**config.mk**
```make
export PLATFORM = ihp-sg13g2
export DESIGN_NAME = descramble
export DESIGN_NICKNAME = d
export VERILOG_FILES = /design/src/rtl/descramble_pkg.sv /design/src/rtl/descramble_lfsr_inv_step.sv /design/src/rtl/descramble.sv
export SDC_FILE = /design/constraint.sdc
export NUM_CORES = 1
export LEC_CHECK = 0
export BUFFER_PORTS_ARGS = -buffer_cell sg13g2_buf_2
export CAP_MARGIN = 5
export CORE_MARGIN = 20
export CORE_UTILIZATION = 55
export CTS_CLUSTER_SIZE = 7
export DETAILED_ROUTE_END_ITERATION = 12
export PLACE_DENSITY = 0.83
export SLEW_MARGIN = 20
export SYNTH_ARGS = -nofsm -noshare
export SYNTH_HDL_FRONTEND = slang
export SYNTH_SLANG_ARGS = --single-unit
```
**constraint.sdc**
```tcl
create_clock -name clk -period 1.7 [get_ports clk]
set_input_delay 0.085 -clock clk [delete_from_list [all_inputs] [get_ports clk]]
set_output_delay 0.085 -clock clk [all_outputs]
set_load 0.01 [all_outputs]
```
**src/rtl/descramble_pkg.sv**
```systemverilog
// Shared constants, FSM state type and key-validity helper for the address
// descrambler.
package descramble_pkg;

    localparam int unsigned ADDR_W = 12;
    localparam int unsigned KEY_W  = 16;
    localparam int unsigned TAP_W  = 4;
    localparam int unsigned N_TAPS = KEY_W / TAP_W;
    localparam int unsigned CNT_W  = 5;

    localparam logic [TAP_W-1:0] MSB_TAP = TAP_W'(11);

    typedef enum logic [1:0] {
        ST_IDLE,
        ST_RUN,
        ST_DONE
    } state_e;

    // A key is invertible only if every tap addresses a real bit and the MSB
    // appears an odd number of times (pairs of MSB taps cancel out).
    function automatic logic key_is_valid(input logic [KEY_W-1:0] key);
        logic             in_range;
        logic             msb_odd;
        logic [TAP_W-1:0] tap;
        in_range = 1'b1;
        msb_odd  = 1'b0;
        for (int unsigned i = 0; i < N_TAPS; i++) begin
            tap = key[i*TAP_W +: TAP_W];
            if (tap > MSB_TAP) in_range = 1'b0;
            if (tap == MSB_TAP) msb_odd = ~msb_odd;
        end
        return in_range & msb_odd;
    endfunction

endpackage

```
**src/rtl/descramble_lfsr_inv_step.sv**
```systemverilog
// One inverse step of the keyed 12-bit LFSR scrambler.
// Forward step: s' = {s[10:0], s[k4]^s[k3]^s[k2]^s[k1]}.
// Inverse: the low bits shift back down, and s[11] is rebuilt from the
// feedback bit s'[0] by removing every non-MSB tap contribution s'[k+1].
// Taps above the MSB read as 0 so an illegal key never produces X.
module lfsr_inv_step
    import descramble_pkg::*;
(
    input  logic [ADDR_W-1:0] state_i,
    input  logic [KEY_W-1:0]  key_i,
    output logic [ADDR_W-1:0] state_o
);

    logic             fb;
    logic [TAP_W-1:0] tap;

    // Recover the bit that was shifted out of the MSB on the forward step.
    always_comb begin
        fb  = state_i[0];
        tap = '0;
        for (int unsigned i = 0; i < N_TAPS; i++) begin
            tap = key_i[i*TAP_W +: TAP_W];
            if (tap < MSB_TAP) fb = fb ^ state_i[tap + 1'b1];
        end
    end

    assign state_o = {fb, state_i[ADDR_W-1:1]};

endmodule

```
**src/rtl/descramble.sv**
```systemverilog
// Iterative address descrambler: accepts a scrambled address and tap key,
// runs ROUNDS inverse LFSR steps (one per cycle) and presents the plain
// address with a valid/ready handshake on both sides.
// Optional build macro: DESCRAMBLE_KEY_CHECK_EN -- non-invertible keys skip
// the rounds and return the input unchanged with key_err set.
module descramble
    import descramble_pkg::*;
#(
    parameter int unsigned ROUNDS = 12
)
(
    input  logic              clk,
    input  logic              reset,
    input  logic [ADDR_W-1:0] in_addr,
    input  logic [KEY_W-1:0]  key,
    input  logic              in_valid,
    output logic              in_ready,
    output logic [ADDR_W-1:0] out_addr,
    output logic              out_valid,
    input  logic              out_ready,
    output logic              key_err
);

    localparam logic [CNT_W-1:0] LAST_RND = CNT_W'(ROUNDS - 1);

    state_e            state_q;
    logic [ADDR_W-1:0] work_q;
    logic [ADDR_W-1:0] work_d;
    logic [KEY_W-1:0]  key_q;
    logic [CNT_W-1:0]  cnt_q;
    logic              in_ready_q;
    logic              out_valid_q;
    logic              key_err_q;
    logic              key_bad;

`ifdef DESCRAMBLE_KEY_CHECK_EN
    assign key_bad = ~key_is_valid(key);
`else
    assign key_bad = 1'b0;
`endif

    lfsr_inv_step u_step (
        .state_i (work_q),
        .key_i   (key_q),
        .state_o (work_d)
    );

    // Control FSM with registered handshake outputs; the work register is
    // updated from the step logic while running.
    always_ff @(posedge clk or negedge reset) begin
        if (!reset) begin
            state_q     <= ST_IDLE;
            work_q      <= '0;
            key_q       <= '0;
            cnt_q       <= '0;
            in_ready_q  <= 1'b1;
            out_valid_q <= 1'b0;
            key_err_q   <= 1'b0;
        end else begin
            case (state_q)
                ST_IDLE: begin
                    if (in_valid) begin
                        work_q      <= in_addr;
                        key_q       <= key;
                        cnt_q       <= '0;
                        in_ready_q  <= 1'b0;
                        key_err_q   <= key_bad;
                        out_valid_q <= key_bad;
                        state_q     <= key_bad ? ST_DONE : ST_RUN;
                    end
                end
                ST_RUN: begin
                    work_q <= work_d;
                    cnt_q  <= cnt_q + 1'b1;
                    if (cnt_q == LAST_RND) begin
                        out_valid_q <= 1'b1;
                        state_q     <= ST_DONE;
                    end
                end
                ST_DONE: begin
                    if (out_ready) begin
                        out_valid_q <= 1'b0;
                        in_ready_q  <= 1'b1;
                        state_q     <= ST_IDLE;
                    end
                end
                default: begin
                    out_valid_q <= 1'b0;
                    in_ready_q  <= 1'b1;
                    state_q     <= ST_IDLE;
                end
            endcase
        end
    end

    assign in_ready  = in_ready_q;
    assign out_valid = out_valid_q;
    assign out_addr  = work_q;
    assign key_err   = key_err_q;

endmodule
```
After elaboration in Yosys (flattened, before gate mapping)
Cells that the tools add are included.
{ "totals": {"latch_bits": 0, "inputBits": 32, "ff_bits": 37, "ramBits": 0, "mem_count": 0, "romBits": 0} }
{ "op_classes": {"muxes": 26, "mul": 0, "div": 0, "reduce_logical": 6, "bitwise": 5, "eq_ne": 6, "addsub": 5, "shift": 0, "order_cmp": 8} }
{ "ops": {"columns": ["op", "count"], "rows": [
  ["12-bit one-hot mux with 2 select lines", 1],
  ["4-bit by 5-bit < comparator with 1-bit output, second input constant", 4],
  ["4-bit by 1-bit adder with 4-bit output, second input constant", 4],
  ["1-bit binary-select mux with 4-bit select", 4],
  ["4-bit < comparator, second input constant", 4],
  ["1-bit 2-to-1 mux", 12],
  ["12-bit 2-to-1 mux", 1],
  ["5-bit one-hot mux with 2 select lines", 1],
  ["2-bit 2-to-1 mux", 3],
  ["2-bit inequality test, second input constant", 3],
  ["1-bit one-hot mux with 3 select lines", 2],
  ["2-bit one-hot mux with 3 select lines", 1],
  ["3-bit AND reduction", 2],
  ["5-bit by 1-bit adder with 5-bit output, second input constant", 1],
  ["5-bit by 4-bit == test with 1-bit output, second input constant", 1],
  ["5-bit 2-to-1 mux", 1],
  ["2-bit AND reduction", 2],
  ["1-bit bitwise XOR", 4],
  ["2-bit by 1-bit == test with 1-bit output, second input constant", 1],
  ["2-bit == test, second input constant", 1],
  ["2-bit logical NOT", 1],
  ["2-bit nonzero test", 1],
  ["1-bit NOT", 1]
]} }

Depth between registers and ports, before layout
Gate-level depths: netlist (run 1).
{ "logic_depth": {"ltp_word": 12, "depth_mapped": 8, "depth_no_buf": 7} }

By module
Synthesis (run 1) repeated with hierarchy kept, for this count alone.
{ "hier_totals": {"cells_unflattened": 193, "hier_area_um2": 3687.8} }
{ "by_module_without_submodules": {"columns": ["mod", "area_each_um2", "cells_per_inst", "n_inst"], "rows": [
  ["descramble", 2894.9, 134, 1],
  ["lfsr_inv_step", 792.9, 59, 1]
]} }

Worst setup path before layout (run 1)
Ideal clock, no wire load.
{ "synth_path": {"path_kind": "register -> register", "startpoint": "register key_q[8]", "endpoint": "register work_q[11], in the netlist out_addr[11]", "path_buffers": 0, "slack_ns": 0.505, "t_arrival_ns": 1.056, "path_stages_with_launch": 8, "required_time_ns": 1.562, "cell_sequence": "dfrbpq_1 -> mux4_1 -> a22oi_1 -> o21ai_1 -> xor2_1 -> xnor2_1 -> xnor2_1 -> a221oi_1"} }
{ "synth_via": {"elab_chain_cells": 8} }
{ "synth_lines": {"columns": ["element", "line_no", "text"], "rows": [
  ["start, declared", "descramble.sv:29", "logic [KEY_W-1:0] key_q;"],
  ["start signal, assigned", "descramble.sv:64", "key_q <= key;"],
  ["4-bit by 1-bit adder with 4-bit output", "descramble_lfsr_inv_step.sv:23", "if (tap < MSB_TAP) fb = fb ^ state_i[tap + 1'b1];"],
  ["1-bit binary-select mux with 4-bit select", "descramble_lfsr_inv_step.sv:23", null],
  ["1-bit 2-to-1 mux (not written as such)", "descramble_lfsr_inv_step.sv:23", null],
  ["1-bit bitwise XOR", "descramble_lfsr_inv_step.sv:23", null],
  ["1-bit 2-to-1 mux (*)", "descramble_lfsr_inv_step.sv:23", null],
  ["1-bit bitwise XOR", "descramble_lfsr_inv_step.sv:23", null],
  ["1-bit 2-to-1 mux (*)", "descramble_lfsr_inv_step.sv:23", null],
  ["12-bit one-hot mux with 2 select lines (*)", "descramble.sv:60", "case (state_q)"],
  ["end signal, assigned", "descramble.sv:63", "work_q <= in_addr;"],
  ["end signal, assigned", "descramble.sv:73", "work_q <= work_d;"],
  ["end, declared", "descramble.sv:27", "logic [ADDR_W-1:0] work_q;"]
]} }
Every way passes the cells marked *; elsewhere a longest branch is shown, timed or not. The select of a mux whose other input is x is not followed.
A chain may end at the register's enable or synchronous reset.

Worst setup path after layout (run 1)
Same ends and word-level chain as after synthesis.

==> impl_metrics.py, run 1 <==
metrics = {
    "pwr": {
        "p_leak_nw": 141,
        "power_frac_seq": 0.536,
        "switching_share": 0.288,
        "irDropWorstVdd_v": 0.0255,
        "combPwrFrac": 0.364,
        "powerDensity_nw_per_um2": 966,
        "clock_power_share": 0.099,
        "p_sw_mw": 1.15,
        "internal_power_mw": 2.84,
    },
    "logic_synthesis": {
        "synthTopCellsByArea": "dfrbpq_1 (50%), mux2_1 (9.2%), mux4_1 (8.6%)",
        "synth_nets": 217,
        "ys_types": 26,
        "ys_top_cells_by_count": "dfrbpq_1 (36), a22oi_1 (21), o21ai_1 (21)",
        "netlist_area_sq_um": 3550,
        "ys_ff_latch": 36,
        "ys.flop_type": "dfrbpq_1",
        "synth.most_common_cell": "dfrbpq_1",
        "yosysTopAreaCell": "dfrbpq_1",
        "synth.top_cell.area_share": 0.498,
        "avgSynthCellArea_sq_um": 19.2,
        "yosysSeqAreaShare": 0.498,
        "syn_inst": 185,
        "yosys_warnings": 1,
    },
    "timing": {
        "fmax_mhz": 770,
        "worst_slew_pin_slew_ns": 0.432,
        "rsz0062_at_grt": "no",
        "tns_ns": 0,
        "final-max-slew-violation-count": 0,
        "fin_crit_ns": 1.30,
        "timing.final.crit_share": 0.764,
        "hold-worst-slack_ns": 0.0230,
        "setup_viol": 0,
        "skew_ns": 0.00449,
        "hold_viol_final": 0,
        "post-route-worst-setup-slack_ns": 0.401,
        "slew_headroom": 0.828,
        "drv_fanout": 0,
    },
    "setup_path": {
        "crit_arrival_ns": 1.39,
        "required_ns": 1.79,
        "worstSetupPathType": "reg -> reg",
        "crit_path_start_kind": "flip-flop",
        "critPathMaxFanout": 5,
        "critPathCaptureType": "flip-flop",
    },
    "clock_network": {
        "root_buffer": "buf_4",
        "htreeDepth": 3,
        "cts_hold_buf": 0,
        "clk_pin_slew_ns": 0.04,
        "cts_made_buffers": 9,
        "clk_latency_ns": 0.22,
        "cts_resized": 0,
        "post-cts-setup-buffers": 0,
        "clk_path_buf_depth": 2,
        "cts_tree": "done",
        "clock-sinks": 36,
    },
    "finish": {
        "regArea_sq_um": 1760,
        "nets": 280,
        "area_delta_synth_final_pct": 16.7,
        "nFillCells": 298,
        "multi_input_area_sq_um": 1610,
        "drive_gt1_frac": 0.224,
        "final_core_util": 0.687,
        "final_cells": 250,
        "diodes": 0,
    },
    "global_routing": {
        "top_usage_layer": "Metal2",
        "grt_pass1_vias": 1622,
        "antenna_found_initial": 0,
        "grt.overflow.total": 0,
        "groute.usage.overall": 0.0683,
        "grt_max_degree": 9,
        "use_metal2": 0.181,
        "grt_pass1_wl_mm": 10.5,
        "gr-usage-metal4": 0,
        "gr-usage-metal3": 0.103,
    },
    "route": {
        "wire_per_inst_microns": 26.8,
        "drc": 0,
        "vias": 1596,
        "wl_mm": 6.70,
        "drtIter0Drc": 102,
        "drt-vias-per-instance": 6.38,
        "ant_nets": 0,
        "dr.pass1.iters": 4,
    },
    "placement": {
        "gp_congestion": 0.553,
        "post-place-ws_ns": 0.425,
        "dp_hpwl_mm": 5.33,
        "portBuffers": 45,
        "place_inst": 237,
    },
    "run_status": {
        "outcome": "completed",
    },
    "floorplanning": {
        "std_cell_rows": 20,
        "core_area_sq_um": 6020,
        "die_w_microns": 120,
        "nWellTaps": 0,
        "die-height_microns": 120,
        "initial_core_util": 0.589,
        "die_area_sq_um": 14500,
        "ios": 47,
    },
    "hold_path": {
        "hold_class": "in -> reg",
    },
    "flow_run": {
        "max_cap_viol_count": 0,
    },
}
## worst paths after layout
path | startpoint | endpoint | slack (ns) | depth (start not counted)
setup / recovery | key_q[8] | out_addr[11] | 0.40 | 7
hold / removal | key[9] | key_q[9] | 0.02 | 3
setup reg to reg | key_q[8] | out_addr[11] | 0.40 | 7
hold reg to reg | in_ready | in_ready | 0.32 | 1
max in group asynchronous | reset | key_q[6] | 1.09 | 3
min in group asynchronous | reset | cnt_q[3] | 0.08 | 1
## per-stage QoR
step / power, mW / cell area [sq um]
after floorplan: 3.20 / 3550
after global placement: 3.56 / 3980
after detailed placement: 3.61 / 3980
after CTS: 4.01 / 4140
after global routing: 4.24 / 4140
final: 3.99 / 4140
## power by group through the flow
stage | clock (mW) | combinational (mW) | sequential [mW]
CTS | 0.404 | 1.46 | 2.15
global placement | 0 | 1.42 | 2.14
floorplan | 0 | 1.16 | 2.04
global route | 0.440 | 1.60 | 2.19
detailed placement | 0 | 1.45 | 2.16
finish | 0.396 | 1.46 | 2.14
## logic make-up after synthesis
| group | share of synthesized area |
|---|---|
| other | 0.00205 |
| AOI/OAI and AO/OA | 0.152 |
| buffers and inverters | 0.0476 |
| and+or+nand+nor | 0.0947 |
| DFF | 0.498 |
| xor gates and xnor gates | 0.0164 |
| muxes | 0.189 |
## cell usage in the layout (no fill, tap or decap), drive strengths merged, types with 2 or more instances in the layout
master  netlist  routed
a21o          7       7
a21oi         2       2
a22oi        21      21
buf          10      71
dfrbpq       36      36
inv          14      18
mux2         20      20
mux4          8       8
nand2        15      15
nand3         2       2
nand3b        2       2
nor2          5       5
nor2b         7       7
nor3          5       5
o21ai        21      21
xnor2         3       3
## state kept, by name, indices dropped and copies added (netlist names)
name / cells
key_q: 16
out_addr: 12
cnt_q: 5
state_q: 2
in_ready: 1
## layer usage
metal   routed length, microns  vias to the layer above
Metal1                       -                      838
Metal2                    3530                      704
Metal3                    2920                       52
Metal4                     253                        2
Metal5                       0                        -
## layout make-up
class,instances,area share
Sequential cell,36,0.426
Multi-Input combinational cell,124,0.388
Timing Repair Buffer,62,0.129
Clock buffer,9,0.0316
Inverter,14,0.0184
Clock inverter,4,0.00526
Tie cell,1,0.00175
## critical path: stages (launching register included)
cell and delay [ns]:
dfrbpq_1 0.27, mux4_1 0.27, a22oi_1 0.09, o21ai_1 0.07, xor2_1 0.11, xnor2_1 0.12
xnor2_1 0.11, a221oi_1 0.13
Power figures use the tool's default switching activity.
==> run 2: changes to the inputs <==
- clock period: 1.7 -> 1.25 ns (I/O delays scaled with it)
==> run 2 against run 1 <==
  * The run now ends with setup timing unresolved
  * Critical path depth did not move
  * Global-route usage rose by 0.18 points
  * Combinational power rose by 53%
  * First-iteration DRC count fell by 2.9%
  * Cell count rose by 9.2%
  * Worst setup slack got worse by 0.43 ns
  * Via count rose by 4.7%
  * Critical path type unchanged
  * Critical endpoint unchanged
==> impl_metrics.py, run 2 (synthesis gave the netlist of run 1 again) <==
metrics = {
    "run_status": {
        "outcome": "finished, violations left",
        "violations": "setup timing",
    },
    "setup_path": {
        "regToRegStartpoint": "key_q[8]",
        "cpMostUsedCell": "xnor2_1",
        "worstRegToRegCells": 7,
        "crit_arrival_ns": 1.36,
        "critPathSlowestCell": "mux4_1",
        "cp-startpoint": "key_q[8]",
        "crit_path_start_kind": "flip-flop",
        "critPathMaxFanout": 4,
        "slowest_delay_ns": 0.24,
        "required_ns": 1.34,
        "critPathCaptureType": "flip-flop",
        "worstPathCellList": "mux4_1 -> a22oi_1 -> o21ai_1 -> xor2_1 -> xnor2_1 -> xnor2_1 -> a221oi_1",
        "worstSetupPathType": "reg -> reg",
    },
    "floorplanning": {
        "die_area_sq_um": 14500,
        "core_area_sq_um": 6020,
        "initial_core_util": 0.589,
        "die-height_microns": 120,
        "nWellTaps": 0,
        "die_w_microns": 120,
        "ios": 47,
        "std_cell_rows": 20,
    },
    "placement": {
        "portBuffers": 45,
        "gp_congestion": 0.561,
        "dp_hpwl_mm": 5.48,
        "place_inst": 257,
    },
    "clock_network": {
        "cts_tree": "done",
        "clk_path_buf_depth": 2,
        "clk_latency_ns": 0.23,
        "clk_pin_slew_ns": 0.04,
        "cts_made_buffers": 9,
        "root_buffer": "buf_4",
        "clock-sinks": 36,
        "htreeDepth": 3,
    },
    "timing": {
        "setup_viol": 1,
        "worst_slew_pin_slew_ns": 0.212,
        "timing.final.crit_share": 1.02,
        "hold_viol_final": 0,
        "rsz0062_at_grt": "yes",
        "skew_ns": 0.00629,
        "fmax_mhz": 784,
        "drv_fanout": 0,
        "fin_crit_ns": 1.28,
        "slew_headroom": 0.916,
        "post-route-worst-setup-slack_ns": -0.0260,
        "final-max-slew-violation-count": 0,
    },
    "global_routing": {
        "grt_pass1_wl_mm": 10.9,
        "grt.overflow.total": 0,
        "groute.usage.overall": 0.0701,
        "grt_pass1_vias": 1737,
        "antenna_found_initial": 0,
        "grt_max_degree": 9,
    },
    "pwr": {
        "power_mw": 5.61,
        "irDropWorstVdd_v": 0.00813,
        "powerDensity_nw_per_um2": 1290,
        "p_leak_nw": 135,
    },
    "hold_path": {
        "min-delay-start": "key[6]",
        "hold_class": "in -> reg",
        "worst_hold_path.num_cells": 3,
    },
    "route": {
        "vias": 1671,
        "wire_per_inst_microns": 25.6,
        "dr.pass1.iters": 4,
        "drt-vias-per-instance": 6.12,
        "wl_mm": 6.98,
        "ant_nets": 0,
        "drtIter0Drc": 99,
        "drc": 0,
    },
    "finish": {
        "final_common_cell": "buf_2",
        "area_delta_synth_final_pct": 22.5,
        "diodes": 0,
        "layout_common_cells": "buf_2 (45), buf_1 (37), dfrbpq_1 (29)",
        "nFillCells": 269,
        "final_cells": 273,
        "nets": 303,
        "drive_gt1_frac": 0.231,
        "largest_reg_flops": 16,
        "largest-register": "key_q",
    },
    "flow_run": {
        "max_cap_viol_count": 0,
    },
}
==> run 2: cell count changes in the layout (fill, tap and decap cells not counted), sizes merged <==
cell	change
dlygate4sd3	+3
buf	+20
==> run 2: through the flow <==
stage	hold slack, ns	TNS (ns)	util	worst slack [ns]	cell area (sq um)
after floorplan	0.158	0	-	0.0554	3550
after global placement	0.226	0	0.686	0.0352	4130
after detailed placement	0.230	-0.0894	0.686	-0.0894	4130
after CTS	0.00157	-0.0226	0.717	-0.0226	4320
after global routing	0.00195	-0.112	0.721	-0.112	4340
final	0.00504	-0.0260	0.721	-0.0260	4340
==> run 2: repair_timing <==
item / 4_1_cts / 5_1_grt
hold buffers: 2 / 1
setup buffers: 0 / 0
pin swaps: 2 / 0
setup endpoints to repair: 1 / 1
gates resized for setup: 3 / 4
endpoints found under the hold margin: 2 / 1
==> run 2: routing by layer <==
| layer | routed length [microns] | GRT usage |
|---|---|---|
| Metal2 | 3820 | 0.181 |
| Metal3 | 3030 | 0.107 |
| Metal4 | 122 | 0.00201 |
| Metal5 | 0 | 0 |
==> run 2: where the power goes <==
group	internal (mW)	switching, mW	total, mW
Clock	0.273	0.263	0.536
Combinational	1.29	0.941	2.23
Sequential	2.40	0.443	2.84
Total	3.97	1.65	5.61
==> run 2: layout make-up <==
cell class	count	area (sq um)	share of cell area
inverters	14	76.2	0.0175
repair buffers	85	726	0.167
clock inverters	4	21.8	0.00501
clock buffers	9	131	0.0301
flip-flops and latches	36	1780	0.409
tie cells	1	7.26	0.00167
multi-input cells	124	1610	0.370
==> run 2: path summary, 6_finish.rpt <==
check	to	slack, ns
setup / recovery	out_addr[11]	-0.03
hold / removal	key_q[6]	0.005
setup reg to reg	out_addr[11]	-0.03
hold reg to reg	in_ready	0.32
max in group asynchronous	key_q[14]	0.37
min in group asynchronous	cnt_q[3]	0.37
==> run 2: critical path, delay by kind of cell, from the launching register on <==
family | cells | cell delay, ns
AOI/OAI and AO/OA | 3 | 0.30
xor gates and xnor gates | 3 | 0.38
DFF | 1 | 0.22
muxes | 1 | 0.24
==> run 3: changes to the inputs <==
- SKIP_CTS_REPAIR_TIMING: not set -> 1
- SLEW_MARGIN: 20 -> not set
==> run 3 against run 2 <==
  * The run still ends with setup timing unresolved
  * Via count is 0.24% higher
  * Clock-buffer cell count stayed put
  * First-iteration DRC count is 36% higher
  * Die area stayed put
==> impl_metrics.py, run 3 (synthesis gave the netlist of run 1 again) <==
metrics = {
    "finish": {
        "final_common_cell": "buf_2",
        "drive_gt1_frac": 0.238,
        "largest-register": "key_q",
        "diodes": 0,
        "area_delta_synth_final_pct": 22.6,
        "largest_reg_flops": 16,
        "nets": 303,
        "layout_common_cells": "buf_2 (45), buf_1 (37), dfrbpq_1 (27)",
        "fin_area_sq_um": 4350,
    },
    "placement": {
        "place_area_sq_um": 4130,
        "portBuffers": 45,
        "dp_hpwl_mm": 5.48,
        "gp_congestion": 0.561,
    },
    "timing": {
        "timing.final.crit_share": 1.03,
        "slew_headroom": 0.916,
        "fmax_mhz": 774,
        "hold-worst-slack_ns": 0.00607,
        "post-route-worst-setup-slack_ns": -0.0415,
        "worst_slew_pin_slew_ns": 0.212,
        "rsz0062_at_grt": "yes",
        "drv_fanout": 0,
        "fin_crit_ns": 1.29,
        "final-max-slew-violation-count": 0,
        "hold_viol_final": 0,
        "setup_viol": 1,
        "skew_ns": 0.00565,
    },
    "global_routing": {
        "grt.overflow.total": 0,
        "grt_max_degree": 9,
        "antenna_found_initial": 0,
        "grt_pass1_wl_mm": 10.9,
        "groute.usage.overall": 0.0701,
        "grt_pass1_vias": 1731,
    },
    "run_status": {
        "outcome": "finished, violations left",
        "violations": "setup timing",
    },
    "route": {
        "dr.pass1.iters": 4,
        "wl_metal4_microns": 153,
        "ant_nets": 0,
        "wire_per_inst_microns": 25.6,
        "drtIter0Drc": 135,
        "wl_metal2_mm": 3.82,
        "wl_metal3_mm": 3.00,
        "drc": 0,
        "wl_mm": 6.98,
        "drt-vias-per-instance": 6.14,
        "vias": 1675,
    },
    "floorplanning": {
        "nWellTaps": 0,
        "ios": 47,
        "die-height_microns": 120,
        "die_area_sq_um": 14500,
        "core_area_sq_um": 6020,
        "initial_core_util": 0.589,
        "std_cell_rows": 20,
        "die_w_microns": 120,
    },
    "hold_path": {
        "hold_class": "in -> reg",
        "worst_hold_path.num_cells": 3,
    },
    "clock_network": {
        "cts_tree": "done",
        "clk_pin_slew_ns": 0.04,
        "root_buffer": "buf_4",
        "cts_made_buffers": 9,
        "htreeDepth": 3,
        "clock-sinks": 36,
        "clk_latency_ns": 0.23,
        "clk_path_buf_depth": 2,
    },
    "setup_path": {
        "worstSetupPathType": "reg -> reg",
        "required_ns": 1.34,
        "worstPathCellList": "mux4_1 -> a22oi_1 -> o21ai_1 -> xor2_1 -> xnor2_1 -> xnor2_1 -> a221oi_1",
        "critPathCaptureType": "flip-flop",
        "slowest_delay_ns": 0.24,
        "critPathMaxFanout": 4,
        "worstRegToRegCells": 7,
        "critPathSlowestCell": "mux4_1",
        "crit_path_start_kind": "flip-flop",
        "crit_arrival_ns": 1.38,
        "cpMostUsedCell": "xnor2_1",
    },
    "flow_run": {
        "max_cap_viol_count": 0,
    },
    "pwr": {
        "irDropWorstVdd_v": 0.00813,
        "power_mw": 5.62,
        "powerDensity_nw_per_um2": 1290,
        "p_leak_nw": 135,
    },
}
-- run 3: cell types whose count changed in the layout (fill, tap and decap cells not counted) --
cell and change:
dfrbpq_1 -2, dfrbpq_2 +2
-- run 3: layout make-up --
class | instances | area (sq um)
clock inverter | 4 | 21.8
clock buffer | 9 | 131
multi-input combinational | 124 | 1610
tie | 1 | 7.26
fill | 267 | 1680
timing repair buffer | 85 | 726
sequential | 36 | 1780
inverter | 14 | 76.2
-- run 3: final timing paths --
| path | slack, ns | from | to |
|---|---|---|---|
| min in group asynchronous | 0.37 | reset | cnt_q[3] |
| max in group asynchronous | 0.37 | reset | key_q[14] |
| setup / recovery | -0.04 | key_q[8] | out_addr[11] |
| hold reg to reg | 0.32 | in_ready | in_ready |
| setup reg to reg | -0.04 | key_q[8] | out_addr[11] |
| hold / removal | 0.006 | key[6] | key_q[6] |
-- run 3: worst max-delay path: cells and delay by family, from the launching register on --
kind	cells	cell delay, ns
flip-flops	1	0.22
AO/OA/AOI/OAI	3	0.30
XOR/XNOR	3	0.40
multiplexers	1	0.24
-- run 3: metrics by stage --
stage | setup TNS (ns) | worst slack [ns] | util | cells
floorplan | 0 | 0.0554 | - | 185
global placement | 0 | 0.0352 | 0.686 | 257
detailed placement | -0.0894 | -0.0894 | 0.686 | 257
CTS | -0.0896 | -0.0896 | 0.711 | 270
global route | -0.108 | -0.108 | 0.722 | 273
finish | -0.0415 | -0.0415 | 0.722 | 273
-- run 3: where the power goes --
part	total [mW]	switching (mW)	internal [mW]
Clock	0.535	0.262	0.273
Sequential	2.85	0.442	2.41
Combinational	2.24	0.946	1.29
-- run 3: metal layers --
layer / part of all wire / GRT usage / vias up
Metal5: 0.0010 / 0 / -
Metal3: 0.43 / 0.107 / 29
Metal4: 0.022 / 0.00201 / 2
Metal1: - / - / 886
Metal2: 0.55 / 0.181 / 758
